`config.mk`:
```
export PLATFORM = asap7
export DESIGN_NAME = sap_datapath_flat
export DESIGN_NICKNAME = d
export VERILOG_FILES = /design/src/rtl/sap_pkg.sv /design/src/rtl/sap_datapath_if.sv /design/src/rtl/sap_ram16x8.sv /design/src/rtl/sap_datapath.sv /design/src/flat_wrapper.sv
export SDC_FILE = /design/constraint.sdc
export NUM_CORES = 1
export LEC_CHECK = 0
export ABC_AREA = 0
export ABC_CLOCK_PERIOD_IN_PS = 390
export BUFFER_PORTS_ARGS = -buffer_cell BUFx2_ASAP7_75t_R
export CORE_MARGIN = 1.5
export CORE_UTILIZATION = 50
export CORNER = BC
export DETAILED_ROUTE_END_ITERATION = 16
export PLACE_DENSITY = 0.77
export SETUP_SLACK_MARGIN = 15.0
export SLEW_MARGIN = 20
export SYNTH_ARGS = -nofsm -noshare
export SYNTH_HDL_FRONTEND = slang
export SYNTH_SLANG_ARGS = --single-unit
```
`constraint.sdc`:
```
# times in ps, capacitances in fF
create_clock -name CLK -period 390 [get_ports CLK]
set_input_delay 19.5 -clock CLK [delete_from_list [all_inputs] [get_ports CLK]]
set_output_delay 19.5 -clock CLK [all_outputs]
set_load 5 [all_outputs]
```
`src/rtl/sap_pkg.sv`:
```
// sap_pkg: constants, opcode encoding and control-word layout shared by the
// SAP datapath and its sequencer.
//   DATA_W    - bus, register and RAM word width
//   ADDR_W    - PC, MAR, RAM address and IR operand width
//   RAM_DEPTH - number of program RAM words
package sap_pkg;

    localparam int DATA_W    = 8;
    localparam int ADDR_W    = 4;
    localparam int RAM_DEPTH = 16;

    typedef enum logic [3:0] {
        OP_NOP = 4'h0,
        OP_LDA = 4'h1,
        OP_ADD = 4'h2,
        OP_SUB = 4'h3,
        OP_STA = 4'h4,
        OP_LDI = 4'h5,
        OP_JMP = 4'h6,
        OP_JC  = 4'h7,
        OP_JZ  = 4'h8,
        OP_OUT = 4'hE,
        OP_HLT = 4'hF
    } opcode_t;

    // One bit per sequencer strobe; field order matches the sequencer output.
    typedef struct packed {
        logic halt;
        logic addressWEN;
        logic ramWEN;
        logic ramREN;
        logic iWEN;
        logic iREN;
        logic aWEN;
        logic aREN;
        logic aluREN;
        logic sub;
        logic bWEN;
        logic outputWEN;
        logic pcEN;
        logic pcREN;
        logic jump;
        logic flagWEN;
    } ctrl_word_t;

endpackage

```
`src/rtl/sap_datapath_if.sv`:
```
// sap_datapath_if: sequencer <-> datapath connection.
//   master (sequencer / loader): drives the 16 control strobes and the
//          program-load port, receives opcode, zero and carry.
//   slave  (datapath): the reverse direction.
interface sap_datapath_if #(
    parameter int DATA_W = sap_pkg::DATA_W,
    parameter int ADDR_W = sap_pkg::ADDR_W
) ();

    logic              halt;
    logic              addressWEN;
    logic              ramWEN;
    logic              ramREN;
    logic              iWEN;
    logic              iREN;
    logic              aWEN;
    logic              aREN;
    logic              aluREN;
    logic              sub;
    logic              bWEN;
    logic              outputWEN;
    logic              pcEN;
    logic              pcREN;
    logic              jump;
    logic              flagWEN;

    logic              prog_wen;
    logic [ADDR_W-1:0] prog_addr;
    logic [DATA_W-1:0] prog_data;

    logic [3:0]        opcode;
    logic              zero;
    logic              carry;

    modport master (
        output halt, addressWEN, ramWEN, ramREN, iWEN, iREN, aWEN, aREN,
               aluREN, sub, bWEN, outputWEN, pcEN, pcREN, jump, flagWEN,
               prog_wen, prog_addr, prog_data,
        input  opcode, zero, carry
    );

    modport slave (
        input  halt, addressWEN, ramWEN, ramREN, iWEN, iREN, aWEN, aREN,
               aluREN, sub, bWEN, outputWEN, pcEN, pcREN, jump, flagWEN,
               prog_wen, prog_addr, prog_data,
        output opcode, zero, carry
    );

endinterface

```
`src/rtl/sap_ram16x8.sv`:
```
// sap_ram16x8: program/data RAM, asynchronous read, synchronous write,
// no reset.
//   clk                           - write clock
//   load_wen/load_addr/load_data  - program-load write port (wins on collision)
//   wen/waddr/wdata               - CPU write port
//   raddr/rdata                   - combinational read port
module sap_ram16x8 #(
    parameter int DATA_W = 8,
    parameter int ADDR_W = 4
) (
    input  logic              clk,
    input  logic              load_wen,
    input  logic [ADDR_W-1:0] load_addr,
    input  logic [DATA_W-1:0] load_data,
    input  logic              wen,
    input  logic [ADDR_W-1:0] waddr,
    input  logic [DATA_W-1:0] wdata,
    input  logic [ADDR_W-1:0] raddr,
    output logic [DATA_W-1:0] rdata
);

    localparam int DEPTH = 1 << ADDR_W;

    logic [DATA_W-1:0] mem [DEPTH];

    // The program loader has priority: a simultaneous CPU write is dropped
    // even when it targets a different address.
    always_ff @(posedge clk) begin
        if (load_wen) begin
            mem[load_addr] <= load_data;
        end else if (wen) begin
            mem[waddr] <= wdata;
        end
    end

    assign rdata = mem[raddr];

endmodule

```
`src/rtl/sap_datapath.sv`:
```
// sap_datapath: SAP-1 style datapath executing one control word per cycle.
//   CLK, nRST     - clock, asynchronous active-low reset
//   ctl (slave)   - control strobes, program-load port, opcode/zero/carry
//   out_value     - OUT register
//   bus           - combinational bus value (debug)
//   pc            - program counter
//   halted        - sticky halt state
//   bus_conflict  - two or more bus drivers enabled
module sap_datapath
    import sap_pkg::*;
#(
    parameter int DATA_W = sap_pkg::DATA_W,
    parameter int ADDR_W = sap_pkg::ADDR_W
) (
    input  logic              CLK,
    input  logic              nRST,
    sap_datapath_if.slave     ctl,
    output logic [DATA_W-1:0] out_value,
    output logic [DATA_W-1:0] bus,
    output logic [ADDR_W-1:0] pc,
    output logic              halted,
    output logic              bus_conflict
);

    // 9-bit add/subtract; subtraction is A + ~B + 1 so carry means A >= B.
    function automatic logic [DATA_W:0] alu_addsub(input logic [DATA_W-1:0] a,
                                                   input logic [DATA_W-1:0] b,
                                                   input logic              sub);
        logic [DATA_W-1:0] b_op;
        b_op = sub ? ~b : b;
        return {1'b0, a} + {1'b0, b_op} + {{DATA_W{1'b0}}, sub};
    endfunction

    ctrl_word_t        cw;
    logic [ADDR_W-1:0] pc_r, mar_r;
    logic [DATA_W-1:0] ir_r, a_r, b_r, out_r;
    logic              zero_r, carry_r, halted_r;
    logic [DATA_W-1:0] ram_rdata;
    logic [DATA_W:0]   alu_sum;
    logic [2:0]        drv_cnt;
    logic              wr_ok;

    always_comb begin
        cw            = '0;
        cw.halt       = ctl.halt;
        cw.addressWEN = ctl.addressWEN;
        cw.ramWEN     = ctl.ramWEN;
        cw.ramREN     = ctl.ramREN;
        cw.iWEN       = ctl.iWEN;
        cw.iREN       = ctl.iREN;
        cw.aWEN       = ctl.aWEN;
        cw.aREN       = ctl.aREN;
        cw.aluREN     = ctl.aluREN;
        cw.sub        = ctl.sub;
        cw.bWEN       = ctl.bWEN;
        cw.outputWEN  = ctl.outputWEN;
        cw.pcEN       = ctl.pcEN;
        cw.pcREN      = ctl.pcREN;
        cw.jump       = ctl.jump;
        cw.flagWEN    = ctl.flagWEN;
    end

    // Writes are blocked from the very edge at which halt is first raised.
    assign wr_ok   = !(cw.halt || halted_r);
    assign alu_sum = alu_addsub(a_r, b_r, cw.sub);

    // Wired-OR bus: overlapping drivers merge rather than resolve.
    always_comb begin
        bus = '0;
        if (cw.pcREN)  bus = bus | {{(DATA_W-ADDR_W){1'b0}}, pc_r};
        if (cw.ramREN) bus = bus | ram_rdata;
        if (cw.iREN)   bus = bus | {{(DATA_W-ADDR_W){1'b0}}, ir_r[ADDR_W-1:0]};
        if (cw.aREN)   bus = bus | a_r;
        if (cw.aluREN) bus = bus | alu_sum[DATA_W-1:0];
    end

    assign drv_cnt = {2'b0, cw.pcREN} + {2'b0, cw.ramREN} + {2'b0, cw.iREN}
                   + {2'b0, cw.aREN} + {2'b0, cw.aluREN};
    assign bus_conflict = (drv_cnt > 3'd1);

    always_ff @(posedge CLK or negedge nRST) begin
        if (!nRST) begin
            pc_r     <= '0;
            mar_r    <= '0;
            ir_r     <= '0;
            a_r      <= '0;
            b_r      <= '0;
            out_r    <= '0;
            zero_r   <= 1'b0;
            carry_r  <= 1'b0;
            halted_r <= 1'b0;
        end else begin
            if (cw.halt) halted_r <= 1'b1;
            if (wr_ok) begin
                if (cw.addressWEN) mar_r <= bus[ADDR_W-1:0];
                if (cw.iWEN)       ir_r  <= bus;
                if (cw.aWEN)       a_r   <= bus;
                if (cw.bWEN)       b_r   <= bus;
                if (cw.outputWEN)  out_r <= bus;
                if (cw.jump)       pc_r  <= bus[ADDR_W-1:0];
                else if (cw.pcEN)  pc_r  <= pc_r + 1'b1;
                if (cw.flagWEN) begin
                    carry_r <= alu_sum[DATA_W];
                    zero_r  <= (alu_sum[DATA_W-1:0] == '0);
                end
            end
        end
    end

    sap_ram16x8 #(
        .DATA_W (DATA_W),
        .ADDR_W (ADDR_W)
    ) u_ram (
        .clk       (CLK),
        .load_wen  (ctl.prog_wen),
        .load_addr (ctl.prog_addr),
        .load_data (ctl.prog_data),
        .wen       (cw.ramWEN && wr_ok),
        .waddr     (mar_r),
        .wdata     (bus),
        .raddr     (mar_r),
        .rdata     (ram_rdata)
    );

    assign ctl.opcode = ir_r[DATA_W-1 -: 4];
    assign ctl.zero   = zero_r;
    assign ctl.carry  = carry_r;
    assign out_value  = out_r;
    assign pc         = pc_r;
    assign halted     = halted_r;

endmodule

```
`src/flat_wrapper.sv`:
```
// flat-port wrapper written by rule: the top's interface ports become plain ports
module sap_datapath_flat import sap_pkg::*;
#(
    parameter int DATA_W = sap_pkg::DATA_W,
    parameter int ADDR_W = sap_pkg::ADDR_W
)
  (CLK, nRST, out_value, bus, pc, halted, bus_conflict, ctl_halt, ctl_addressWEN, ctl_ramWEN, ctl_ramREN, ctl_iWEN, ctl_iREN, ctl_aWEN, ctl_aREN, ctl_aluREN, ctl_sub, ctl_bWEN, ctl_outputWEN, ctl_pcEN, ctl_pcREN, ctl_jump, ctl_flagWEN, ctl_prog_wen, ctl_prog_addr, ctl_prog_data, ctl_opcode, ctl_zero, ctl_carry);
  sap_datapath_if #(.DATA_W(DATA_W), .ADDR_W(ADDR_W)) ctl_i ();
  input  logic CLK;
  input  logic nRST;
  output logic [DATA_W-1:0] out_value;
  output logic [DATA_W-1:0] bus;
  output logic [ADDR_W-1:0] pc;
  output logic halted;
  output logic bus_conflict;
  input wire logic [$bits(ctl_i.halt)-1:0] ctl_halt;
  input wire logic [$bits(ctl_i.addressWEN)-1:0] ctl_addressWEN;
  input wire logic [$bits(ctl_i.ramWEN)-1:0] ctl_ramWEN;
  input wire logic [$bits(ctl_i.ramREN)-1:0] ctl_ramREN;
  input wire logic [$bits(ctl_i.iWEN)-1:0] ctl_iWEN;
  input wire logic [$bits(ctl_i.iREN)-1:0] ctl_iREN;
  input wire logic [$bits(ctl_i.aWEN)-1:0] ctl_aWEN;
  input wire logic [$bits(ctl_i.aREN)-1:0] ctl_aREN;
  input wire logic [$bits(ctl_i.aluREN)-1:0] ctl_aluREN;
  input wire logic [$bits(ctl_i.sub)-1:0] ctl_sub;
  input wire logic [$bits(ctl_i.bWEN)-1:0] ctl_bWEN;
  input wire logic [$bits(ctl_i.outputWEN)-1:0] ctl_outputWEN;
  input wire logic [$bits(ctl_i.pcEN)-1:0] ctl_pcEN;
  input wire logic [$bits(ctl_i.pcREN)-1:0] ctl_pcREN;
  input wire logic [$bits(ctl_i.jump)-1:0] ctl_jump;
  input wire logic [$bits(ctl_i.flagWEN)-1:0] ctl_flagWEN;
  input wire logic [$bits(ctl_i.prog_wen)-1:0] ctl_prog_wen;
  input wire logic [$bits(ctl_i.prog_addr)-1:0] ctl_prog_addr;
  input wire logic [$bits(ctl_i.prog_data)-1:0] ctl_prog_data;
  output wire logic [$bits(ctl_i.opcode)-1:0] ctl_opcode;
  output wire logic [$bits(ctl_i.zero)-1:0] ctl_zero;
  output wire logic [$bits(ctl_i.carry)-1:0] ctl_carry;
  assign ctl_i.halt = ctl_halt;
  assign ctl_i.addressWEN = ctl_addressWEN;
  assign ctl_i.ramWEN = ctl_ramWEN;
  assign ctl_i.ramREN = ctl_ramREN;
  assign ctl_i.iWEN = ctl_iWEN;
  assign ctl_i.iREN = ctl_iREN;
  assign ctl_i.aWEN = ctl_aWEN;
  assign ctl_i.aREN = ctl_aREN;
  assign ctl_i.aluREN = ctl_aluREN;
  assign ctl_i.sub = ctl_sub;
  assign ctl_i.bWEN = ctl_bWEN;
  assign ctl_i.outputWEN = ctl_outputWEN;
  assign ctl_i.pcEN = ctl_pcEN;
  assign ctl_i.pcREN = ctl_pcREN;
  assign ctl_i.jump = ctl_jump;
  assign ctl_i.flagWEN = ctl_flagWEN;
  assign ctl_i.prog_wen = ctl_prog_wen;
  assign ctl_i.prog_addr = ctl_prog_addr;
  assign ctl_i.prog_data = ctl_prog_data;
  assign ctl_opcode = ctl_i.opcode;
  assign ctl_zero = ctl_i.zero;
  assign ctl_carry = ctl_i.carry;
  sap_datapath #(.DATA_W(DATA_W), .ADDR_W(ADDR_W)) u_core (.CLK(CLK), .nRST(nRST), .ctl(ctl_i), .out_value(out_value), .bus(bus), .pc(pc), .halted(halted), .bus_conflict(bus_conflict));
endmodule
```
## After elaboration in Yosys (flattened, before gate mapping)

Memory sizes are Yosys's and may differ from the RTL's.
Index checks and enable logic that the tools add are counted.

| storage, ports and cells | value |
|---|---|
| flip-flop bits (word level) | 43 |
| memory bits (writable) | 128 |
| output and inout port bits | 28 |
| memories kept | 1 |

| operators by class | value |
|---|---|
| add/subtract/negate cells | 7 |
| order comparisons | 1 |
| mux-type cells | 16 |
| bitwise gates (word level) | 6 |
| reduce and logical (&&, ||, !) cells | 13 |

Memory list:

| memory | depth | width | rd ports | clocked after Yosys merged registers in | wr ports | RTL line | text |
|---|---|---|---|---|---|---|---|
| u_core.u_ram.mem | 16 | 8 | 1 | 0 | 1 | sap_ram16x8.sv:24 | `logic [DATA_W-1:0] mem [DEPTH];` |

Operators by type and width:

| operator | number |
|---|---|
| 2-to-1 mux 8 bit | 6 |
| bitwise OR 8 bit | 3 |
| 2-to-1 mux 4 bit | 4 |
| AND reduction 2 bit | 7 |
| adder 3 x 1 -> 3 bit | 3 |
| adder 8 x 8 -> 9 bit | 1 |
| adder 9 x 1 -> 9 bit | 1 |
| zero test 8 bit | 1 |
| NOT 8 bit | 1 |
| bitwise OR 8 x 4 -> 8 bit | 1 |
| OR reduction 8 bit | 1 |
| 2-to-1 mux 1 bit | 6 |
| adder 4 x 1 -> 4 bit, second input constant | 1 |
| > comparator 3 x 1 -> 1 bit, second input constant | 1 |
| adder 1 x 1 -> 2 bit | 1 |
| nonzero test 2 bit | 1 |
| logical AND 1 bit | 1 |
| zero test 1 bit | 1 |
| logical OR 1 bit | 1 |
| NOT 1 bit | 1 |

## Longest topological paths before layout

Gate-level depths: netlist of run 1.

| logic depth | value |
|---|---|
| depth after elaboration | 10 |
| depth in mapped cells | 12 |
| gate-level depth less buffers | 10 |

## Modules after synthesis

From an unflattened synthesis of run 1, not the netlist that was laid out.

| second synthesis, totals | value |
|---|---|
| cells, all modules | 1,069 |
| area, all modules | 140.945 µm² |

By module, submodules not included:

| module | instances | cells an instance | area an instance (µm²) | sequential area each (µm²) |
|---|---|---|---|---|
| sap_ram16x8 | 1 | 755 | 97.817 | 37.325 |
| sap_datapath | 1 | 314 | 43.128 | 16.300 |

## Worst setup path after synthesis of run 1

No wires, ideal clock.

| timing | value |
|---|---|
| path type | register to register |
| start | reg u_core.b_r[0] |
| end | mem u_core.u_ram.mem[10][4] |
| library setup time | 15.1 ps |
| arrival | 299.7 ps |
| path slack | 75.2 ps |
| cell stages (with the launch flop) | 12 |
| buffers on the path | 1 |
| cells stage by stage | DFFASRHQNx1 -> NOR2x1 -> AO21x1 -> FAx1 -> AND2x2 -> MAJx2 -> AO211x2 -> AO32x1 -> AO31x2 -> AO21x1 -> BUFx2 -> OA21x2 |

| between the ends | value |
|---|---|
| word-level cells in the longest chain between the ends | 7 |

RTL lines:

| element | RTL line | text |
|---|---|---|
| from (decl) | sap_datapath.sv:36 | `logic [DATA_W-1:0] ir_r, a_r, b_r, out_r;` |
| from (signal assigned) | sap_datapath.sv:98 | `if (cw.bWEN) b_r <= bus;` |
| NOT 8 bit | sap_datapath.sv:30 | `b_op = sub ? ~b : b;` |
| 2-to-1 mux 8 bit (*) | sap_datapath.sv:30 |  |
| adder 8 x 8 -> 9 bit (*) | sap_datapath.sv:31 | `return {1'b0, a} + {1'b0, b_op} + {{DATA_W{1'b0}}, sub};` |
| adder 9 x 1 -> 9 bit (*) | sap_datapath.sv:31 |  |
| bitwise OR 8 bit (*) | sap_datapath.sv:74 | `if (cw.aluREN) bus = bus \| alu_sum[DATA_W-1:0];` |
| 2-to-1 mux 8 bit (*) | sap_datapath.sv:74 |  |
| named net bus[4] | flat_wrapper.sv:12 | `output logic [DATA_W-1:0] bus;` |
| 2-to-1 mux 8 bit (no line) (*) | - |  |
| to (decl) | sap_ram16x8.sv:24 |  |

Mark *: on every way through the listed nets, which the timed path passes. The rest lies on a longest branch.

## Final worst setup path of run 1

| timing | value |
|---|---|
| start | reg u_core.mar_r[0] |
| end | out bus[0] |

| between the ends | value |
|---|---|
| word-level cells in the longest chain between the ends | 9 |

RTL lines:

| element | RTL line | text |
|---|---|---|
| from (decl) | sap_datapath.sv:35 | `logic [ADDR_W-1:0] pc_r, mar_r;` |
| from (signal assigned) | sap_datapath.sv:95 | `if (cw.addressWEN) mar_r <= bus[ADDR_W-1:0];` |
| memory read (16 x 8 bit) (*) | - |  |
| bitwise OR 8 bit (*) | sap_datapath.sv:71 | `if (cw.ramREN) bus = bus \| ram_rdata;` |
| 2-to-1 mux 8 bit (*) | sap_datapath.sv:71 |  |
| bitwise OR 8 x 4 -> 8 bit | sap_datapath.sv:72 | `if (cw.iREN) bus = bus \| {{(DATA_W-ADDR_W){1'b0}}, ir_r[ADDR_W-1:0]};` |
| 2-to-1 mux 8 bit (*) | sap_datapath.sv:72 |  |
| bitwise OR 8 bit | sap_datapath.sv:73 | `if (cw.aREN) bus = bus \| a_r;` |
| 2-to-1 mux 8 bit (*) | sap_datapath.sv:73 |  |
| bitwise OR 8 bit | sap_datapath.sv:74 |  |
| 2-to-1 mux 8 bit (*) | sap_datapath.sv:74 |  |
| to (decl) | flat_wrapper.sv:12 |  |

Every way passes the cells marked *; elsewhere a longest branch is shown, timed or not.

==> reports/metrics.cfg, run 1 <==
[status]
status=finished, final reports clean

[grt]
track_usage_pct=9.64
gr-total-overflow=0
grt_max_degree=81
grt_pass1_wl_mm=4.80
grt_pass1_vias=8930

[yosys]
yosysMostFrequentCell=NAND2x1
synthTopCellsByCount=NAND2x1 (146), INVx1 (131), DFFHQNx1 (128), OA21x2 (127), AO21x1 (100)
synth_top_area_share_pct=26.5
ys_seq_area_share_pct=38.0
ys_ff_latch=171
synth_top_area_cell=DFFHQNx1
synth-warning-count=1
async_flop_share_pct=25.1
ys_top_cells_by_area=DFFHQNx1 (26%), DFFASRHQNx1 (12%), OA21x2 (9.2%), NAND2x1 (9.1%), AO21x1 (6.2%)
syn_avg_cell_area_um2=0.126
synthCells=1123
netlist_area_um2=141
synth.distinct_cells=46
synthFlopType=DFFHQNx1

[clock_tree]
path_clk_slew_ps=16
clock-sinks=171
cts_buffers=17
cts.htree.levels=4
clockBufferDepth=2
cts_tree=built
clock-root-buffer=BUFx4
insertion_delay_ps=66

[detailed_routing]
wl_per_cell_um=2.47
drt-pass1-iter-count=6
postRouteAntennaNets=0
postRouteWirelength_mm=3.29
dr.first_iter.drc_count=294
vias_per_cell=7.90
routed-via-count=10504
drc=0

[floorplanning]
core_um2=276
io_pins=59
rows=61
initial_core_util_pct=51.1
dieWidth_um=19.8
die-area_um2=392
die-height_um=19.8

[critical_path]
reg2reg_from=u_core.b_r[0]
regToRegEndpoint=u_core.u_ram.mem[8][4]
reg2reg_depth=10
cp_max_fo=26
crit_arrival_ps=348
cp-start-kind=flip-flop
r2r_setup_slack_ps=59
cp.required_ps=371
crit_path_end_kind=output pin
cp-startpoint=u_core.mar_r[0]
critical_path_class=reg -> out

[placement]
dp_hpwl_mm=2.16
place.gp.congestion=0.565
numPortBuffers=58
pre_cts_ws_ps=53.9

[sta]
finalSetupTns_ps=0
rsz0062_at_grt=no
fmax_mhz=2720
fin_crit_ps=368
slew_violations=0
setup_ws_ps=22.5
fin_crit_sh_pct=94.2
max-slew-margin-rel_pct=52.3
final.setup_skew_ps=5.51
final-setup-viol-count=0
hold_viol_final=0
worst_pin_slew_ps=153

[cells_and_area]
nets=1228
multiInputGateArea_um2=74.6
diodes=0
syn_to_final_growth_pct=11.2
fill_cells=1338
seqCellArea_um2=53.6
drive_gt1_share_pct=39.2

[pwr]
powerDensity_mw_per_mm2=12400
ir_drop_mv=4.43
leakage_nw=104

[job]
maxCapViolCount=0

[min_path]
hp-class=in -> async

cells in the final DEF (no fill, tap or decap), types with 3 or more instances in the layout:
cell / netlist / final
NAND2x1: 146 / 146
INVx1: 131 / 131
DFFHQNx1: 128 / 128
OA21x2: 127 / 127
AO21x1: 100 / 100
BUFx2: 80 / 72
OA211x2: 68 / 68
AND2x2: 59 / 59
OR3x1: 56 / 56
DFFASRHQNx1: 43 / 43
TIEHIx1: 1 / 43
OR2x2: 44 / 42
BUFx3: 5 / 20
BUFx10: 0 / 18
OAI22x1: 16 / 16
AO221x1: 15 / 15
XNOR2x2: 14 / 14
AND3x1: 10 / 10
XOR2x2: 9 / 9
NOR2x1: 8 / 8
OAI21x1: 8 / 8
OR5x1: 6 / 6
OA31x2: 5 / 5
AO32x1: 4 / 4
BUFx16f: 0 / 4
MAJx2: 3 / 3
AO222x2: 3 / 3
AOI21x1: 3 / 3
AND4x1: 3 / 3
INVx5: 0 / 3
CKINVDCx10: 0 / 3
CKINVDCx8: 0 / 3
state kept, by name (all words and copies together), names as in the netlist:
signal,count
u_core.u_ram.mem,128
u_core.a_r,8
u_core.b_r,8
u_core.ir_r,8
u_core.out_value,8
u_core.mar_r,4
u_core.pc,4
u_core.ctl.carry,1
u_core.ctl.zero,1
u_core.halted,1
logic make-up after synthesis:
logic type / after synthesis / share of synthesized area (%)
other: 1 / 0.0310
flip-flops: 171 / 38.0
adder cells (fa/ha/maj): 5 / 0.569
AND/OR/NAND/NOR: 340 / 21.5
XOR/XNOR: 24 / 2.74
AO/OA/AOI/OAI: 359 / 28.0
buffers and inverters: 223 / 9.15
final cells by class:
cell class | instances | area share, %
multi-input combinational | 728 | 47.6
sequential | 171 | 34.2
tie | 43 | 1.20
timing repair buffer | 102 | 6.11
tap | 122 | 2.27
clock buffer | 19 | 2.58
clock inverter | 13 | 2.37
inverter | 132 | 3.69
worst max-delay path by stage:
stage                     cells past startpoint                       to
after floorplan                              11  u_core.u_ram.mem[10][4]
after global placement                       10  u_core.u_ram.mem[10][4]
after detailed placement                     10   u_core.u_ram.mem[8][4]
after CTS                                    10                   bus[6]
after global routing                         10                   bus[6]
final                                         9                   bus[0]
metrics by stage:
step           utilization [%]  cells  area (um2)  power, mW  hold slack [ps]
2_1_floorplan                -   1165         143       1.24             2.60
3_3_place_gp              52.7   1269         145       1.29             35.2
3_5_place_dp              52.7   1269         145       1.29             35.2
4_1_cts                   55.9   1318         154       1.95             1.70
5_1_grt                   56.9   1330         157       1.99             2.11
6_report                  56.9   1330         157       1.95             1.66
routing by layer:
metal  track usage, %  wire length [um]  share of wire [%]  vias to the layer above
M1                  -                 -                  -                     3865
M2               23.7              1220                 37                     5770
M3               19.3              1600                 49                      807
M4               2.33               417                 13                       62
M5               1.53                48                1.5                        0
M6                  0                 0                  0                        0
M7                  0                 0                  0                        -
critical path, cell delays in order, from the launching register on:
cell and delay [ps]:
DFFASRHQNx1 54, BUFx12 28, BUFx24 31, NAND2x1 6, OA211x2 26, OR3x1 23
OA211x2 28, OA21x2 21, OR2x6 22, BUFx4f 19
timing repair:
item,CTS,global route
gates resized for setup,0,11
endpoints found under the setup margin,0,6
endpoints found under the hold margin,81,0
hold buffers,17,0
setup buffers,0,5
where the power goes:
| group | internal, mW | switching [mW] | leakage, nW |
|---|---|---|---|
| registers | 0.772 | 0.0707 | 23.6 |
| clock network | 0.334 | 0.332 | 5.57 |
| logic | 0.259 | 0.181 | 75.2 |
| total | 1.37 | 0.584 | 104 |
Power figures use the tool's default switching activity.
==> inputs of run 2 (changes only) <==
Settings changed: BUFFER_PORTS_ARGS -buffer_cell BUFx2_ASAP7_75t_R to -buffer_cell BUFx4_ASAP7_75t_R.
==> run 2 against run 1 <==
Effect of this change:
- register-to-register slack improved by 7 ps
- hold slack improved by 0.26 ps
- sequential power about the same
- power decreased by 1.5%
- flip-flop and latch count unchanged
- utilization decreased by 1.1 points
- maximum frequency decreased by 0.16%
- design area decreased by 1.9%
- first-iteration DRC count decreased by 11%
- critical path type unchanged
- critical endpoint is now bus[2]
- largest power group unchanged
==> reports/metrics.cfg, run 2 (synthesis results as in run 1) <==
[status]
status=finished, final reports clean

[floorplanning]
die-height_um=19.8  ; unchanged
die-area_um2=392  ; unchanged
rows=61  ; unchanged
dieWidth_um=19.8  ; unchanged
core_um2=276  ; unchanged
initial_core_util_pct=51.1  ; unchanged
io_pins=59  ; unchanged

[sta]
rsz0062_at_grt=no
worst_pin_slew_ps=162  ; +9.41 ps
whs_ps=1.93  ; +0.263 ps
slew_violations=0  ; unchanged
final.setup_skew_ps=5.30  ; -0.210 ps
final-setup-viol-count=0  ; unchanged
finalSetupTns_ps=0  ; unchanged
max-slew-margin-rel_pct=49.4  ; -2.9 points
hold_viol_final=0  ; unchanged
fin_crit_sh_pct=94.4  ; +0.15 points
fmax_mhz=2720  ; -0.16%
fin_crit_ps=368  ; +0.595 ps

[clock_tree]
clock-sinks=171  ; unchanged
clock-root-buffer=BUFx4
path_clk_slew_ps=15  ; about the same
cts_buffers=17  ; unchanged
cts.htree.levels=4  ; unchanged
clockBufferDepth=2  ; unchanged
insertion_delay_ps=65  ; about the same
cts_tree=built

[pwr]
ir_drop_mv=4.98  ; +12%
leakage_nw=100  ; -4.0%
powerDensity_mw_per_mm2=12500  ; +0.41%
p_comb_share_pct=23.1  ; +0.5 points
switching_power_mw=0.525  ; -10%
p_int_mw=1.40  ; +2.3%
sw_frac_of_total_pct=27.3  ; -2.7 points
power_frac_clock_pct=32.9  ; -1.3 points
p_total_mw=1.92  ; -1.5%
sequentialPowerShare_pct=43.9  ; +0.7 points

[placement]
placed_area_um2=146  ; +0.88%
numPortBuffers=58  ; unchanged
dp_hpwl_mm=2.18  ; +1.3%
place.gp.congestion=0.572  ; +1.4%

[grt]
grt_pass1_vias=9055  ; +1.4%
track_usage_pct=9.69  ; +0.056 points
grt_max_degree=66  ; -19%
gr-total-overflow=0  ; unchanged
grt_pass1_wl_mm=4.83  ; +0.58%

[detailed_routing]
wl_per_cell_um=2.39  ; -3.3%
drc=0  ; unchanged
routed-via-count=10181  ; -3.1%
postRouteWirelength_mm=3.15  ; -4.4%
vias_per_cell=7.74  ; -2.0%
drt-pass1-iter-count=4  ; -2
dr.first_iter.drc_count=262  ; -11%
postRouteAntennaNets=0  ; unchanged

[critical_path]
cp-start-kind=flip-flop
crit_path_end_kind=output pin
critical_path_class=reg -> out
crit_arrival_ps=349  ; about the same
cp.required_ps=371  ; about the same
cp_max_fo=65  ; +150%

[cells_and_area]
nets=1214  ; -1.1%
largest_reg_flops=128  ; unchanged
top_register=u_core.u_ram.mem
final_cell_mix=NAND2x1 (146), INVx1 (131), DFFHQNx1 (128)
final_common_cell=NAND2x1
utilization_pct=55.8  ; -1.1 points
drive_gt1_share_pct=38.5  ; -0.76 points
diodes=0  ; unchanged
syn_to_final_growth_pct=9.10
stdcell_area_um2=154  ; -1.9%

[job]
maxCapViolCount=0  ; unchanged

[min_path]
hp-class=in -> reg

[run 2: worst max-delay path: stages, from the launching register on]
cell	delay, ps
DFFASRHQNx1	46
BUFx6f	22
BUFx16f	25
NAND2x1	11
OA211x2	28
OR3x1	20
OA211x2	26
OA21x2	22
OR2x2	25
BUFx4	27
[run 2: metal layers]
| layer | vias up | share of wire (%) | wire length (um) | track usage [%] |
|---|---|---|---|---|
| M7 | - | 0 | 0 | 0 |
| M6 | 2 | 0.16 | 5 | 0 |
| M5 | 4 | 1.7 | 54 | 1.81 |
| M4 | 64 | 11 | 359 | 2.20 |
| M3 | 720 | 49 | 1560 | 19.7 |
| M2 | 5556 | 37 | 1170 | 23.4 |
| M1 | 3835 | - | - | - |
[run 2: cell type report]
| type | count | area, um2 |
|---|---|---|
| repair buffers | 88 | 8.75 |
| fillers | 1389 | 122 |
| tie cells | 43 | 1.88 |
| clock buffers | 23 | 4.78 |
| clock inverters | 8 | 1.02 |
| flip-flops and latches | 171 | 53.6 |
| inverters | 132 | 5.79 |
| well taps | 122 | 3.56 |
| multi-input cells | 728 | 74.4 |
[run 2: power by group through the flow]
stage	Clock, mW	Sequential, mW	Combinational (mW)
2_1_floorplan	0	0.856	0.389
3_3_place_gp	0	0.861	0.433
3_5_place_dp	0	0.862	0.438
4_1_cts	0.636	0.845	0.443
5_1_grt	0.657	0.850	0.464
6_report	0.633	0.844	0.445
[run 2: final timing paths]
path	slack, ps	from	depth (start not counted)	to
setup / recovery	22	u_core.mar_r[0]	9	bus[2]
hold / removal	2	ctl_pcEN	3	u_core.pc[2]
setup reg to reg	66	u_core.b_r[0]	11	u_core.u_ram.mem[5][4]
hold reg to reg	36	u_core.u_ram.mem[3][7]	1	u_core.u_ram.mem[3][7]
max in group asynchronous	338	nRST	3	u_core.pc[1]
min in group asynchronous	5	nRST	3	u_core.out_value[2]
[run 2: stage by stage]
stage / worst slack (ps) / instances
after floorplan: 75.2 / 1165
after global placement: 56.4 / 1267
after detailed placement: 48.7 / 1267
after CTS: 15.3 / 1311
after global routing: 13.2 / 1315
final: 21.9 / 1315
[run 2: timing repair]
| action | 4_1_cts | 5_1_grt |
|---|---|---|
| resized for setup | 0 | 8 |
| endpoints found under the setup margin | 0 | 6 |
| endpoints found under the hold margin | 77 | 1 |
| hold buffers | 13 | 1 |
| setup buffers | 0 | 3 |
==> inputs of run 3 (changes only) <==
Settings changed: CORE_UTILIZATION 50 to 47, PLACE_DENSITY 0.77 to 0.74.
==> run 3 against run 2 <==
Effect of this change:
- global-route usage shrank 0.57 points
- first-iteration DRC count shrank 9.9%
- largest power group unchanged
- via count shrank 0.41%
- maximum frequency grew 3.3%
==> reports/metrics.cfg, run 3 (synthesis results as in run 1) <==
[status]
status=finished, final reports clean

[critical_path]
reg2reg_depth=11  ; unchanged
r2r_setup_slack_ps=73  ; +7 ps
crit_arrival_ps=337  ; -12 ps
cp_max_fo=5  ; -92%
cp-start-kind=flip-flop
critical_path_class=reg -> out
crit_path_end_kind=output pin
regToRegEndpoint=u_core.u_ram.mem[7][4]
cp-startpoint=u_core.b_r[0]
reg2reg_from=u_core.b_r[0]
cp.required_ps=371  ; about the same

[cells_and_area]
final_cell_mix=NAND2x1 (146), INVx1 (130), DFFHQNx1 (128)
top_register=u_core.u_ram.mem
fill_cells=1494  ; +7.6%
largest_reg_flops=128  ; unchanged
stdcell_area_um2=154  ; +0.26%
final_cells=1333  ; +1.4%
drive_gt1_share_pct=39.3  ; +0.80 points
final_common_cell=NAND2x1
diodes=0  ; unchanged
syn_to_final_growth_pct=9.38
nets=1228  ; +1.2%

[detailed_routing]
vias_per_cell=7.61  ; -1.8%
routed-via-count=10139  ; -0.41%
drt-pass1-iter-count=4  ; unchanged
wl_per_cell_um=2.34  ; -2.3%
drc=0  ; unchanged
postRouteAntennaNets=0  ; unchanged
dr.first_iter.drc_count=236  ; -9.9%
postRouteWirelength_mm=3.12  ; -0.92%

[sta]
slew_violations=0  ; unchanged
fin_crit_ps=356  ; -11.7 ps
worst_pin_slew_ps=156  ; -5.76 ps
fin_crit_sh_pct=91.4  ; -3.0 points
final.setup_skew_ps=4.86  ; -0.434 ps
rsz0062_at_grt=no
setup_ws_ps=33.5  ; +11.7 ps
finalSetupTns_ps=0  ; unchanged
max-slew-margin-rel_pct=51.2  ; +1.8 points
fmax_mhz=2810  ; +3.3%
hold_viol_final=0  ; unchanged
final-setup-viol-count=0  ; unchanged

[clock_tree]
clockBufferDepth=2  ; unchanged
clock-sinks=171  ; unchanged
path_clk_slew_ps=13  ; about the same
cts_buffers=17  ; unchanged
insertion_delay_ps=64  ; about the same
cts_tree=built
clock-root-buffer=BUFx4
cts.htree.levels=4  ; unchanged

[placement]
place.gp.congestion=0.578  ; +0.98%
numPortBuffers=58  ; unchanged
dp_cells=1282  ; +1.2%
dp_hpwl_mm=2.17  ; -0.43%
placed_area_um2=147  ; +0.70%
pre_cts_ws_ps=48.6  ; -0.0694 ps

[min_path]
hp-class=in -> reg
hold_path_depth=4  ; +1
hold_end=u_core.ir_r[5]
min-delay-start=ctl_iWEN

[floorplanning]
initial_core_util_pct=48.0  ; -3.2 points
rows=63  ; +3.3%
core_um2=294  ; +6.6%
die-area_um2=413  ; +5.4%
dieWidth_um=20.3  ; +2.7%
die-height_um=20.3  ; +2.7%
io_pins=59  ; unchanged

[pwr]
p_total_mw=1.88  ; -2.1%
powerDensity_mw_per_mm2=12200  ; -2.4%
leakage_nw=101  ; +0.78%
ir_drop_mv=4.13  ; -17%

[grt]
grt_max_degree=44  ; -33%
track_usage_pct=9.12  ; -0.57 points
grt_pass1_wl_mm=4.81  ; -0.33%
gr-total-overflow=0  ; unchanged
grt_pass1_vias=9067  ; +0.13%

[job]
maxCapViolCount=0  ; unchanged

## run 3: stage by stage
stage          hold WS [ps]  util [%]
5_1_grt                1.00      52.5
6_report               4.28      52.5
2_1_floorplan          2.60         -
4_1_cts               0.287      52.5
3_3_place_gp           35.1      50.2
3_5_place_dp           35.3      50.2
## run 3: per-layer routing
metal / part of all wire (%) / GRT usage, % / routed length [um] / up-vias
M6: 0 / 0 / 0 / 0
M5: 1.3 / 1.53 / 41 / 0
M7: 0 / 0 / 0 / -
M1: - / - / - / 3864
M3: 48 / 18.4 / 1510 / 609
M4: 11 / 2.24 / 339 / 56
M2: 39 / 22.1 / 1230 / 5610
## run 3: final cells by class
type / instances / area (um2) / share of cell area, %
Clock buffer: 23 / 4.46 / 2.89
Clock inverter: 8 / 0.714 / 0.463
Inverter: 132 / 5.80 / 3.76
Multi-Input combinational cell: 728 / 74.4 / 48.2
Sequential cell: 171 / 53.6 / 34.8
Tap cell: 126 / 3.67 / 2.38
Tie cell: 43 / 1.88 / 1.22
Timing Repair Buffer: 102 / 9.64 / 6.25
## run 3: worst max path at each step
stage,cells after the start,end
after global routing,10,bus[6]
after floorplan,11,u_core.u_ram.mem[10][4]
after CTS,7,bus[5]
after detailed placement,11,u_core.u_ram.mem[8][4]
final,10,bus[6]
after global placement,11,u_core.u_ram.mem[4][4]
## run 3: what timing repair did
action                                 4_1_cts  5_1_grt
pin swaps                                    1        0
hold buffers                                17        0
endpoints found under the hold margin       81        0
setup endpoints to repair                    3        1
gates resized for setup                      0        1
setup buffers                                3        0
## run 3: critical path: stages (launching register included)
cell and delay [ps]:
DFFASRHQNx1 56, NOR2x1 15, AO21x1 18, FAx1 20, AND2x2 20, MAJx2 23
AO221x1 27, AND2x2 18, AO32x1 25, OR2x2 24, BUFx4 25
## run 3: power breakdown
part	switching, mW	total [mW]	internal (mW)
clock	0.266	0.593	0.328
sequential	0.0705	0.844	0.774
combinational	0.179	0.443	0.265
total	0.515	1.88	1.37
